<file path="src/rtl/fetch_sequencer.sv">
// Instruction-fetch controller: owns the 6-bit PC and steps it through fetch/execute phases.
// Fetch uses a req/ack handshake to instruction memory and a done handshake from the datapath.
module fetch_sequencer #(
    parameter int INSTR_W = 32,
    parameter int CNT_W   = 16
) (
    input  logic               clk,
    input  logic               rst,
    input  logic               start,
    input  logic               halt_req,
    output logic               imem_req,
    output logic [5:0]         imem_addr,
    input  logic               imem_ack,
    input  logic [INSTR_W-1:0] imem_rdata,
    output logic [INSTR_W-1:0] instr,
    output logic               instr_valid,
    input  logic               exec_done,
    input  logic               branch_taken,
    input  logic [5:0]         branch_target,
    output logic [5:0]         pc,
    output logic               busy,
    output logic               halted,
    output logic [CNT_W-1:0]   retired
);

    typedef enum logic [1:0] {
        IDLE  = 2'd0,
        FETCH = 2'd1,
        EXEC  = 2'd2,
        HALT  = 2'd3
    } state_t;

    state_t     state;
    state_t     state_next;
    logic [5:0] pc_q;
    logic       halt_pending;
    logic       fetch_hit;
    logic       exec_hit;

    // Handshakes: imem_req stays high with a stable imem_addr until the cycle
    // imem_ack is seen (transfer on that edge); exec_done completes the current
    // instruction on the edge it is sampled. Both are ignored outside their phase.
    assign fetch_hit = (state == FETCH) && imem_ack;
    assign exec_hit  = (state == EXEC) && exec_done;

    always_comb begin
        state_next = state;
        case (state)
            IDLE:    if (start)     state_next = FETCH;
            FETCH:   if (imem_ack)  state_next = EXEC;
            EXEC:    if (exec_done) state_next = (halt_pending || halt_req) ? HALT : FETCH;
            HALT:    if (start)     state_next = FETCH;
            default:                state_next = IDLE;
        endcase
    end

    always_ff @(posedge clk or posedge rst) begin
        if (rst) begin
            state        <= IDLE;
            pc_q         <= 6'd0;
            instr        <= '0;
            instr_valid  <= 1'b0;
            halt_pending <= 1'b0;
            retired      <= '0;
        end else begin
            state       <= state_next;
            instr_valid <= fetch_hit;
            if (fetch_hit) begin
                instr <= imem_rdata;
            end
            if (exec_hit) begin
                pc_q    <= branch_taken ? branch_target : pc_q + 6'd1;
                retired <= retired + CNT_W'(1);
            end
            // Entering (or sitting in) HALT consumes the pending request.
            if (state_next == HALT) begin
                halt_pending <= 1'b0;
            end else if (halt_req && (state == FETCH || state == EXEC)) begin
                halt_pending <= 1'b1;
            end
        end
    end

    assign imem_req  = (state == FETCH);
    assign imem_addr = pc_q;
    assign pc        = pc_q;
    assign busy      = (state == FETCH) || (state == EXEC);
    assign halted    = (state == HALT);

endmodule

</file>
<file path="config.mk">
export PLATFORM = asap7
export DESIGN_NAME = fetch_sequencer
export DESIGN_NICKNAME = d
export VERILOG_FILES = /design/src/rtl/fetch_sequencer.sv
export SDC_FILE = /design/constraint.sdc
export NUM_CORES = 1
export LEC_CHECK = 0
export BUFFER_PORTS_ARGS = -buffer_cell BUFx2_ASAP7_75t_R
export CAP_MARGIN = 20
export CORE_MARGIN = 3
export CORE_UTILIZATION = 55
export CORNER = TC
export DETAILED_ROUTE_END_ITERATION = 10
export PLACE_DENSITY = 0.84
export SLEW_MARGIN = 30
export SYNTH_ARGS = -nofsm -noshare
export SYNTH_HDL_FRONTEND = slang
export SYNTH_SLANG_ARGS = --single-unit
</file>
<file path="constraint.sdc">
# times in ps, capacitances in fF
create_clock -name clk -period 500 [get_ports clk]
set_clock_uncertainty 10 [all_clocks]
set_input_delay 25 -clock clk [delete_from_list [all_inputs] [get_ports clk]]
set_output_delay 25 -clock clk [all_outputs]
set_load 1 [all_outputs]
</file>
==> metrics.md, run 1 <==
| Metric | Value |
|---|---|
| Skew-Pair Late Insertion Delay | `63 ps` |
| Critical Path RT | `about 540 ps` |
| Hold path depth | `4` |
| Synthesized area | `41.4 um2` |
| I/O pins | `109` |
| Setup TNS | `0 ps` |
| Crit path launch type | `flop` |
| Peak supply drop | `about 0.0032 V` |
| Top delay family on crit path | `simple AND/OR/NAND/NOR gates` |
| Final Power | `672 uW` |
| First-pass GRT wire length | `around 1700 um` |
| Global route overflow | `0` |
| Minimum clock period after layout | `310 ps` |
| Fraction of registers with async set/reset | `1.00` |
| Layout area overhead | `45.5%` |
| Post-DRT Antenna Nets | `0` |
| Slew headroom | `0.413` |
| Routability Congestion | `0.534` |
| Die area | `215 um2` |
| Max Slew Vio Count | `0` |
| TritonCTS Buffers | `9` |
| Share of layout cells above drive strength 1 | `0.566` |
| Reg2reg setup slack | `about 190 ps` |
| R2r worst-path depth | `4` |
| Buf/Inv on CP | `1` |
| Largest net degree at the start of global routing | `59` |
| Post-DP HPWL | `837 um` |
| Most common cell on crit path | `OR5x1` |
| DR WL/cell | `2.03 um` |
| PortBufs | `108` |
| Fin. Hold Viols | `0` |
| FILL cells | `~310` |
| Die W | `14.7 um` |
| Synth Register Bits | `58` |
| WP data arrival | `345 ps` |
| Vias per cell | `between 5 and 6` |
| Crit Path Class | `flop to flop` |
| CTS Sinks | `58` |
| Via count | `3524` |
| Max-cap violation count | `0` |
| TritonCTS clock tree | `done` |
| Library cells used by synthesis | `29` |
| Total wire length | `1220 um` |
| Reg clk slew, reported paths | `between 30 and 40 ps` |
| Ys flop type | `DFFASRHQNx1` |
| Hold EP | `instr[25]$_DFFE_PP0P_` |
| Max Fanout on Critical Path | `12` |
| # diodes | `0` |
| Worst slew pin tran | `188 ps` |
| DRC | `0` |
| Hold Path Class | `input port to flop` |
| Leak Pwr | `about 0.042 uW` |
| Vias in the first global route | `3218` |
| H-tree Lvls | `3` |
| Starting Density | `0.573` |
| Max frequency | `3.23 GHz` |
| Cells after Synth | `284` |
| CP Capture Type | `flop` |
| Post-Syn Area per Cell | `0.146 um2` |
| Synth Warn # | `1` |
| RSZ-0062 raised after global routing | `false` |
| Pwr dens | `11200 nW/um2` |
| Floorplan die height | `~15 um` |
| Max Root-Sink Buffers | `2` |
| Final nets | `577` |
| Reg-to-reg startpoint | `state[0]$_DFF_PP0_` |
| Hold path start | `imem_rdata[25]` |
| DRT Pass-1 Iters | `3` |
| Worst path max stage delay | `~92 ps` |
| Initial drt markers | `127` |
| CTS Root Cell | `BUFx2` |
| Outcome | `complete, no violations` |
| CORE AREA | `72.3 um2` |
| Final-report setup violation count | `0` |
| Setup Buffers After CTS | `0` |
| Tcrit/Tclk final | `0.619` |
| Row cnt | `31` |
| Critical path depth in cells | `4` |
| Worst path slowest cell | `DFFASRHQNx1` |
| Tot GR Track Use | `0.0637` |
| Cell chain of the critical path | `INVx3 -> OR5x1 -> OR5x1 -> XNOR2x2` |
| Sequential fraction of the synthesis area | `0.531` |
| R2r endpoint | `retired[10]$_DFFE_PP0P_` |
## layer usage
| layer | part of all wire | track usage | up-vias | routed length, um |
|---|---|---|---|---|
| M7 | 0 | 0 | - | 0 |
| M6 | 0 | 0 | 0 | 0 |
| M5 | 0.064 | 0.0307 | 0 | 78 |
| M4 | 0.17 | 0.0467 | 62 | 208 |
| M3 | 0.46 | 0.115 | 303 | 556 |
| M2 | 0.31 | 0.123 | 1853 | 371 |
| M1 | - | - | 1306 | - |
## placed cells by master, fill, tap and decap left out, types with 2 or more instances in the layout
cell	instances
AND2x2	4
OR5x1	3
BUFx2	204
NOR2x1	3
INVx4	2
NAND2x1	2
OA21x2	38
OR3x1	11
INVx1	61
OR2x2	36
XNOR2x1	7
AO21x1	5
INVx3	5
AND3x1	3
BUFx6f	3
AO32x1	2
OAI21x1	2
DFFASRHQNx1	58
OAI22x1	3
AOI21x1	5
TIEHIx1	58
OR4x1	7
XNOR2x2	7
## worst min-delay path: stages
cell,delay [ps]
BUFx2,15
BUFx2,17
OR2x2,22
OA21x2,16
## sequential cells by signal, summed over array words and instances (netlist names)
name,cells
halt_pending,1
state,2
retired,16
imem_addr,6
instr_valid,1
instr,32
## final cells by class
class / instances / area, um2 / share of cell area
timing repair buffer: 199 / 14.7 / 0.244
sequential: 58 / 22.0 / 0.365
clock buffer: 10 / 0.831 / 0.0138
tap: 62 / 1.81 / 0.0300
clock inverter: 6 / 0.496 / 0.00822
inverter: 63 / 2.81 / 0.0467
multi-input combinational: 143 / 15.1 / 0.250
tie: 58 / 2.54 / 0.0421
## repair_timing
action                                  CTS  global route
endpoints found under the setup margin    0             0
hold endpoints to repair                 98            29
hold buffers                             66            21
resized for setup                         0             0
## synthesized netlist by cell type (2+ instances only)
cell type     n  share of area
AND2x2        4         0.0084
AND3x1        3         0.0063
AO21x1        5          0.011
AO32x1        2         0.0056
AOI21x1       5          0.014
BUFx2        15          0.026
BUFx3         2         0.0042
DFFASRHQNx1  58           0.53
INVx1        62          0.065
NAND2x1       2         0.0042
NOR2x1        3         0.0063
OA21x2       38          0.094
OAI21x1       2         0.0056
OAI22x1       3          0.011
OR2x2        36          0.076
OR3x1        11          0.023
OR4x1         7          0.017
OR5x1         3         0.0084
XNOR2x1       7          0.030
XNOR2x2       7          0.027
## cells by family (layout without fill, tap and decap cells)
logic type / after synthesis / in the layout / share of synthesized area
xor+xnor: 15 / 15 / 0.0605
simple gates: 70 / 70 / 0.153
buf+inv: 82 / 278 / 0.104
compound gates: 58 / 58 / 0.151
flops: 58 / 58 / 0.531
other cells: 1 / 58 / 0.00106
## where the power goes
part	internal (uW)	total, uW	switching (uW)
Clock	30.2	85.9	55.6
Sequential	222	264	41.5
Combinational	176	323	146
Total	429	672	243
## worst max-delay path by stage
stage	endpoint	slack [ps]	start
floorplan	retired[14]$_DFFE_PP0P_	236	retired[5]$_DFFE_PP0P_
global placement	instr[2]$_DFFE_PP0P_	168	state[1]$_DFF_PP0_
detailed placement	retired[10]$_DFFE_PP0P_	200	state[0]$_DFF_PP0_
CTS	retired[10]$_DFFE_PP0P_	192	state[0]$_DFF_PP0_
global route	retired[10]$_DFFE_PP0P_	184	state[0]$_DFF_PP0_
finish	retired[10]$_DFFE_PP0P_	190	state[0]$_DFF_PP0_
## metrics by stage
step	std cells	hold slack [ps]	util	cell area, um2	worst slack, ps
after floorplan	341	20.2	-	43.9	236
after global placement	493	39.3	0.721	52.2	168
after detailed placement	496	39.8	0.728	52.6	200
after global routing	599	0.943	0.834	60.3	184
after CTS	578	0.117	0.813	58.8	192
final	599	4.33	0.834	60.3	190
Note: power is estimated with default switching activity, not from simulation.
==> run 2: changes to the inputs <==
Settings changed: CORE_UTILIZATION 55 to 47, PLACE_DENSITY 0.84 to 0.76.
Clock period 500 ps to 259 ps, I/O delays scaled along.
==> metrics.md, run 2 (synthesized netlist as in run 1, its figures left out) <==
| Metric | Value |
|---|---|
| Outcome | `complete, but fails checks (was complete, no violations)` |
| Failing checks | `setup timing` |
| Max Slew Vio Count | `0 (unchanged)` |
| Fin area | `64.3 um2 (was 60.3 um2)` |
| Wire length on M4 | `173 um (was 208 um)` |
| Starting Density | `0.498 (was 0.573)` |
| Largest net degree at the start of global routing | `34 (was 59)` |
| Global route overflow | `0 (unchanged)` |
| Vias in the first global route | `3437 (was 3218)` |
| Max Root-Sink Buffers | `2 (unchanged)` |
| M3 usage | `0.110 (was 0.115)` |
| Max-cap violation count | `0 (unchanged)` |
| Vias per cell | `5.59 (was 5.88)` |
| M2 Wirelength | `400 um (was 371 um)` |
| Final nets | `624 (was 577)` |
| CTS Root Cell | `BUFx2 (unchanged)` |
| Most common cell after layout, fill and taps aside | `BUFx2 (unchanged)` |
| Total wire length | `1220 um (about the same)` |
| Max FFs per register | `32 (unchanged)` |
| Final-report setup violation count | `9 (was 0)` |
| Tcrit/Tclk final | `1.04 (was 0.619)` |
| DRT Pass-1 Iters | `3 (unchanged)` |
| Minimum clock period after layout | `270 ps (was 310 ps)` |
| TritonCTS clock tree | `done (unchanged)` |
| Post-DP HPWL | `852 um (was 837 um)` |
| DP Worst Slack | `-11.0 ps (was 200 ps)` |
| Layout Cells excl Fill | `650 (was 599)` |
| Critical Path RT | `295 ps (was 535 ps)` |
| Post-DRT Antenna Nets | `0 (unchanged)` |
| CTS Sinks | `58 (unchanged)` |
| Tot GR Track Use | `0.0601 (was 0.0637)` |
| DR WL M3 | `531 um (was 556 um)` |
| Die area | `237 um2 (was 215 um2)` |
| Top reg by flops | `instr (unchanged)` |
| PortBufs | `108 (unchanged)` |
| WP data arrival | `306 ps (was 345 ps)` |
| Via count | `3634 (was 3524)` |
| Skew-Pair Late Insertion Delay | `63 ps (about the same)` |
| TritonCTS Buffers | `9 (unchanged)` |
| Busiest grt layer | `M2 (unchanged)` |
| # diodes | `0 (unchanged)` |
| Crit Path Class | `flop to flop (unchanged)` |
| Floorplan die height | `15.4 um (was 14.7 um)` |
| Reg clk slew, reported paths | `38 ps (was 32 ps)` |
| Max Fanout on Critical Path | `5 (was 12)` |
| H-tree Lvls | `3 (unchanged)` |
| Crit path launch type | `flop (unchanged)` |
| Row cnt | `33 (was 31)` |
| Die W | `15.4 um (was 14.7 um)` |
| Fin. Hold Viols | `0 (unchanged)` |
| CP Capture Type | `flop (unchanged)` |
| Final worst-path setup slack | `-11.1 ps (was 190 ps)` |
| RSZ-0062 raised after global routing | `true (was false)` |
| Share of layout cells above drive strength 1 | `0.601 (was 0.566)` |
| DR WL/cell | `1.87 um (was 2.03 um)` |
| M4 global-route usage | `0.0358 (was 0.0467)` |
| Final core occ | `0.772 (was 0.834)` |
| Layout area overhead | `55.2% (was 45.5%)` |
| Peak supply drop | `0.00550 V (was 0.00317 V)` |
| DRC | `0 (unchanged)` |
| DP Area | `53.9 um2 (was 52.6 um2)` |
| Leak Pwr | `0.0472 uW (was 0.0423 uW)` |
| Slew headroom | `0.630 (was 0.413)` |
| Placed insts | `513 (was 496)` |
| I/O pins | `109 (unchanged)` |
| M2 global-route usage | `0.115 (was 0.123)` |
| Routability Congestion | `0.529 (was 0.534)` |
| Worst slew pin tran | `118 ps (was 188 ps)` |
| Hold Path Class | `input port to flop (unchanged)` |
| Max frequency | `3.70 GHz (was 3.23 GHz)` |
| Reg2reg setup slack | `-11 ps (was 190 ps)` |
| Most frequent cells in the layout | `BUFx2, INVx1, DFFASRHQNx1, TIEHIx1, OA21x2 (unchanged)` |
| Initial drt markers | `57 (was 127)` |
| CORE AREA | `83.2 um2 (was 72.3 um2)` |
| First-pass GRT wire length | `1770 um (was 1730 um)` |
| Pwr dens | `21200 nW/um2 (was 11200 nW/um2)` |
[run 2: cell count changes in the layout (fill, tap and decap cells not counted), sizes merged]
cell and delta:
INV +1, BUF +46
[run 2: power by group]
group | switching [uW] | internal (uW) | leakage [uW] | total (uW)
Sequential | 59.5 | 429 | 0.0107 | 488
Clock | 113 | 49.8 | 0.00141 | 163
Combinational | 315 | 396 | 0.0351 | 711
Total | 487 | 875 | 0.0472 | 1360
[run 2: final timing paths]
check / depth (start not counted) / startpoint / endpoint
setup / recovery: 5 / retired[3]$_DFFE_PP0P_ / retired[8]$_DFFE_PP0P_
hold / removal: 5 / imem_rdata[21] / instr[21]$_DFFE_PP0P_
setup reg to reg: 5 / retired[3]$_DFFE_PP0P_ / retired[8]$_DFFE_PP0P_
hold reg to reg: 2 / retired[15]$_DFFE_PP0P_ / retired[15]$_DFFE_PP0P_
max in group asynchronous: 6 / rst / instr[16]$_DFFE_PP0P_
min in group asynchronous: 6 / rst / instr[7]$_DFFE_PP0P_
[run 2: area by class of cell]
type	instances	area, um2
fill	393	19.0
sequential	58	22.0
clock inverter	7	0.656
clock buffer	9	0.656
inverter	63	2.80
tie	58	2.54
tap	66	1.92
timing repair buffer	246	18.6
multi-input combinational	143	15.1
[run 2: routing by layer]
| layer | up-vias | share of wire |
|---|---|---|
| M6 | 0 | 0 |
| M5 | 0 | 0.093 |
| M2 | 1905 | 0.33 |
| M4 | 69 | 0.14 |
| M1 | 1400 | - |
| M7 | - | 0 |
| M3 | 260 | 0.44 |
[run 2: critical path, cell delays in order (launching register included)]
cell,delay (ps)
DFFASRHQNx1,65
OR2x2,27
OR5x1,63
BUFx6f,29
OR3x1,30
XNOR2x2,29
[run 2: timing repair]
item | CTS | global route
setup buffers | 1 | 5
hold endpoints to repair | 69 | 14
hold buffers | 101 | 14
pin swaps | 7 | 6
gates resized for setup | 2 | 2
endpoints found under the setup margin | 10 | 15
[run 2: through the flow]
step | TNS, ps | power, uW | hold WS [ps]
2_1_floorplan | -9.97 | 903 | 8.14
3_3_place_gp | -31.8 | 1120 | 28.4
3_5_place_dp | -56.3 | 1130 | 28.9
4_1_cts | -71.6 | 1340 | 0.153
5_1_grt | -130 | 1420 | -0.306
6_report | -69.8 | 1360 | 4.61
==> run 3: changes to the inputs <==
Settings changed: MAX_ROUTING_LAYER set to M5.
==> metrics.md, run 3 (synthesized netlist as in run 1, its figures left out) <==
| Metric | Value |
|---|---|
| Failing checks | `setup timing (unchanged)` |
| Hold Path Class | `input port to flop (unchanged)` |
| Outcome | `complete, but fails checks (unchanged)` |
| M2 Wirelength | `388 um (was 400 um)` |
| Crit path launch type | `flop (unchanged)` |
| Reg clk slew, reported paths | `30 ps (was 38 ps)` |
| DR WL/cell | `1.91 um (was 1.87 um)` |
| Minimum clock period after layout | `268 ps (was 270 ps)` |
| Final worst-path setup slack | `-9.33 ps (was -11.1 ps)` |
| Post-DP HPWL | `851 um (was 852 um)` |
| DRC | `0 (unchanged)` |
| Vias per cell | `5.63 (was 5.59)` |
| Tot GR Track Use | `0.0793 (was 0.0601)` |
| First-pass GRT wire length | `1810 um (was 1770 um)` |
| Peak supply drop | `0.00554 V (was 0.00550 V)` |
| Most frequent cells in the layout | `BUFx2, INVx1, DFFASRHQNx1, TIEHIx1, OA21x2 (unchanged)` |
| Vias in the first global route | `3408 (was 3437)` |
| Most common cell after layout, fill and taps aside | `BUFx2 (unchanged)` |
| Crit Path Class | `flop to flop (unchanged)` |
| H-tree Lvls | `3 (unchanged)` |
| Row cnt | `33 (unchanged)` |
| Leak Pwr | `0.0459 uW (was 0.0472 uW)` |
| CTS Sinks | `58 (unchanged)` |
| Skew-Pair Late Insertion Delay | `61 ps (was 63 ps)` |
| Placed insts | `513 (unchanged)` |
| Layout Cells excl Fill | `634 (was 650)` |
| Starting Density | `0.498 (unchanged)` |
| Routability Congestion | `0.547 (was 0.529)` |
| Global route overflow | `0 (unchanged)` |
| Max Fanout on Critical Path | `5 (unchanged)` |
| CORE AREA | `83.2 um2 (unchanged)` |
| Wire length on M4 | `173 um (unchanged)` |
| Top reg by flops | `instr (unchanged)` |
| Max Root-Sink Buffers | `2 (unchanged)` |
| Pwr dens | `21500 nW/um2 (was 21200 nW/um2)` |
| TritonCTS Buffers | `9 (unchanged)` |
| CTS Root Cell | `BUFx2 (unchanged)` |
| Post-DRT Antenna Nets | `0 (unchanged)` |
| Max frequency | `3.73 GHz (was 3.70 GHz)` |
| Floorplan die height | `15.4 um (unchanged)` |
| Share of layout cells above drive strength 1 | `0.590 (was 0.601)` |
| Max FFs per register | `32 (unchanged)` |
| WP data arrival | `303 ps (was 306 ps)` |
| CP Capture Type | `flop (unchanged)` |
| DRT Pass-1 Iters | `4 (was 3)` |
| Final nets | `608 (was 624)` |
| Final core occ | `0.758 (was 0.772)` |
| Via count | `3567 (was 3634)` |
| Worst slew pin tran | `119 ps (was 118 ps)` |
| RSZ-0062 raised after global routing | `true (unchanged)` |
| Final-report setup violation count | `9 (unchanged)` |
| # diodes | `0 (unchanged)` |
| Layout area overhead | `52.3% (was 55.2%)` |
| Max-cap violation count | `0 (unchanged)` |
| Initial drt markers | `84 (was 57)` |
| Max Slew Vio Count | `0 (unchanged)` |
| Fin. Hold Viols | `0 (unchanged)` |
| Tcrit/Tclk final | `1.04 (about the same)` |
| PortBufs | `108 (unchanged)` |
| TritonCTS clock tree | `done (unchanged)` |
| Critical Path RT | `294 ps (was 295 ps)` |
| Die W | `15.4 um (unchanged)` |
| Total wire length | `1210 um (was 1220 um)` |
| Largest net degree at the start of global routing | `34 (unchanged)` |
| I/O pins | `109 (unchanged)` |
| Die area | `237 um2 (unchanged)` |
| DR WL M3 | `563 um (was 531 um)` |
| Slew headroom | `0.630 (about the same)` |
run 3: repair_timing:
item,in CTS,in global routing
setup buffers,1,4
gates resized for setup,0,2
endpoints found under the hold margin,68,0
gates cloned,0,0
hold buffers,100,0
pin swaps,6,2
endpoints found under the setup margin,10,22
run 3: routing by layer:
metal  vias to the layer above  part of all wire  global-route usage
M5                           0             0.070              0.0268
M7                           -                 0                   -
M6                           0                 0                   -
M1                        1367                 -                   -
M3                         237              0.47               0.120
M2                        1900              0.32               0.118
M4                          63              0.14              0.0338
run 3: report_power, final:
group | internal, uW | leakage, uW | switching [uW]
sequential | 429 | 0.0107 | 59.5
clock | 70.5 | 0.00149 | 97.9
combinational | 388 | 0.0338 | 311
run 3: layout make-up:
type	count	area, um2
fill	413	20.1
tie	58	2.54
clock inverter	4	0.306
inverter	63	2.80
sequential	58	22.0
timing repair buffer	230	17.4
multi-input combinational	143	15.1
clock buffer	12	1.08
tap	66	1.92
run 3: worst paths after layout:
path | startpoint | end | slack (ps) | cells after the start
max | retired[3]$_DFFE_PP0P_ | retired[11]$_DFFE_PP0P_ | -9 | 5
min | branch_taken | imem_addr[1]$_DFFE_PP0P_ | 7 | 4
max reg2reg | retired[3]$_DFFE_PP0P_ | retired[11]$_DFFE_PP0P_ | -9 | 5
min reg2reg | retired[15]$_DFFE_PP0P_ | retired[15]$_DFFE_PP0P_ | 55 | 2
max in group asynchronous | rst | instr[17]$_DFFE_PP0P_ | 166 | 6
min in group asynchronous | rst | retired[8]$_DFFE_PP0P_ | 16 | 6
run 3: stage by stage:
stage                     setup WS, ps  total power, uW  area, um2  hold slack, ps  setup TNS, ps
final                            -9.33             1360       63.1            7.04          -60.1
after global routing             -14.6             1420       63.1            1.28           -111
after CTS                        -8.17             1350       62.7            3.13          -56.4
after detailed placement         -11.3             1130       53.9            28.9          -59.5
after global placement           -7.16             1120       53.9            28.4          -32.0
after floorplan                  -3.15              903       43.9            8.14          -9.97
run 3: critical path, stage by stage, from the launching register on:
cell,delay [ps]
DFFASRHQNx1,64
OR2x2,27
OR5x1,63
BUFx3,30
OR3x1,30
XNOR2x2,29
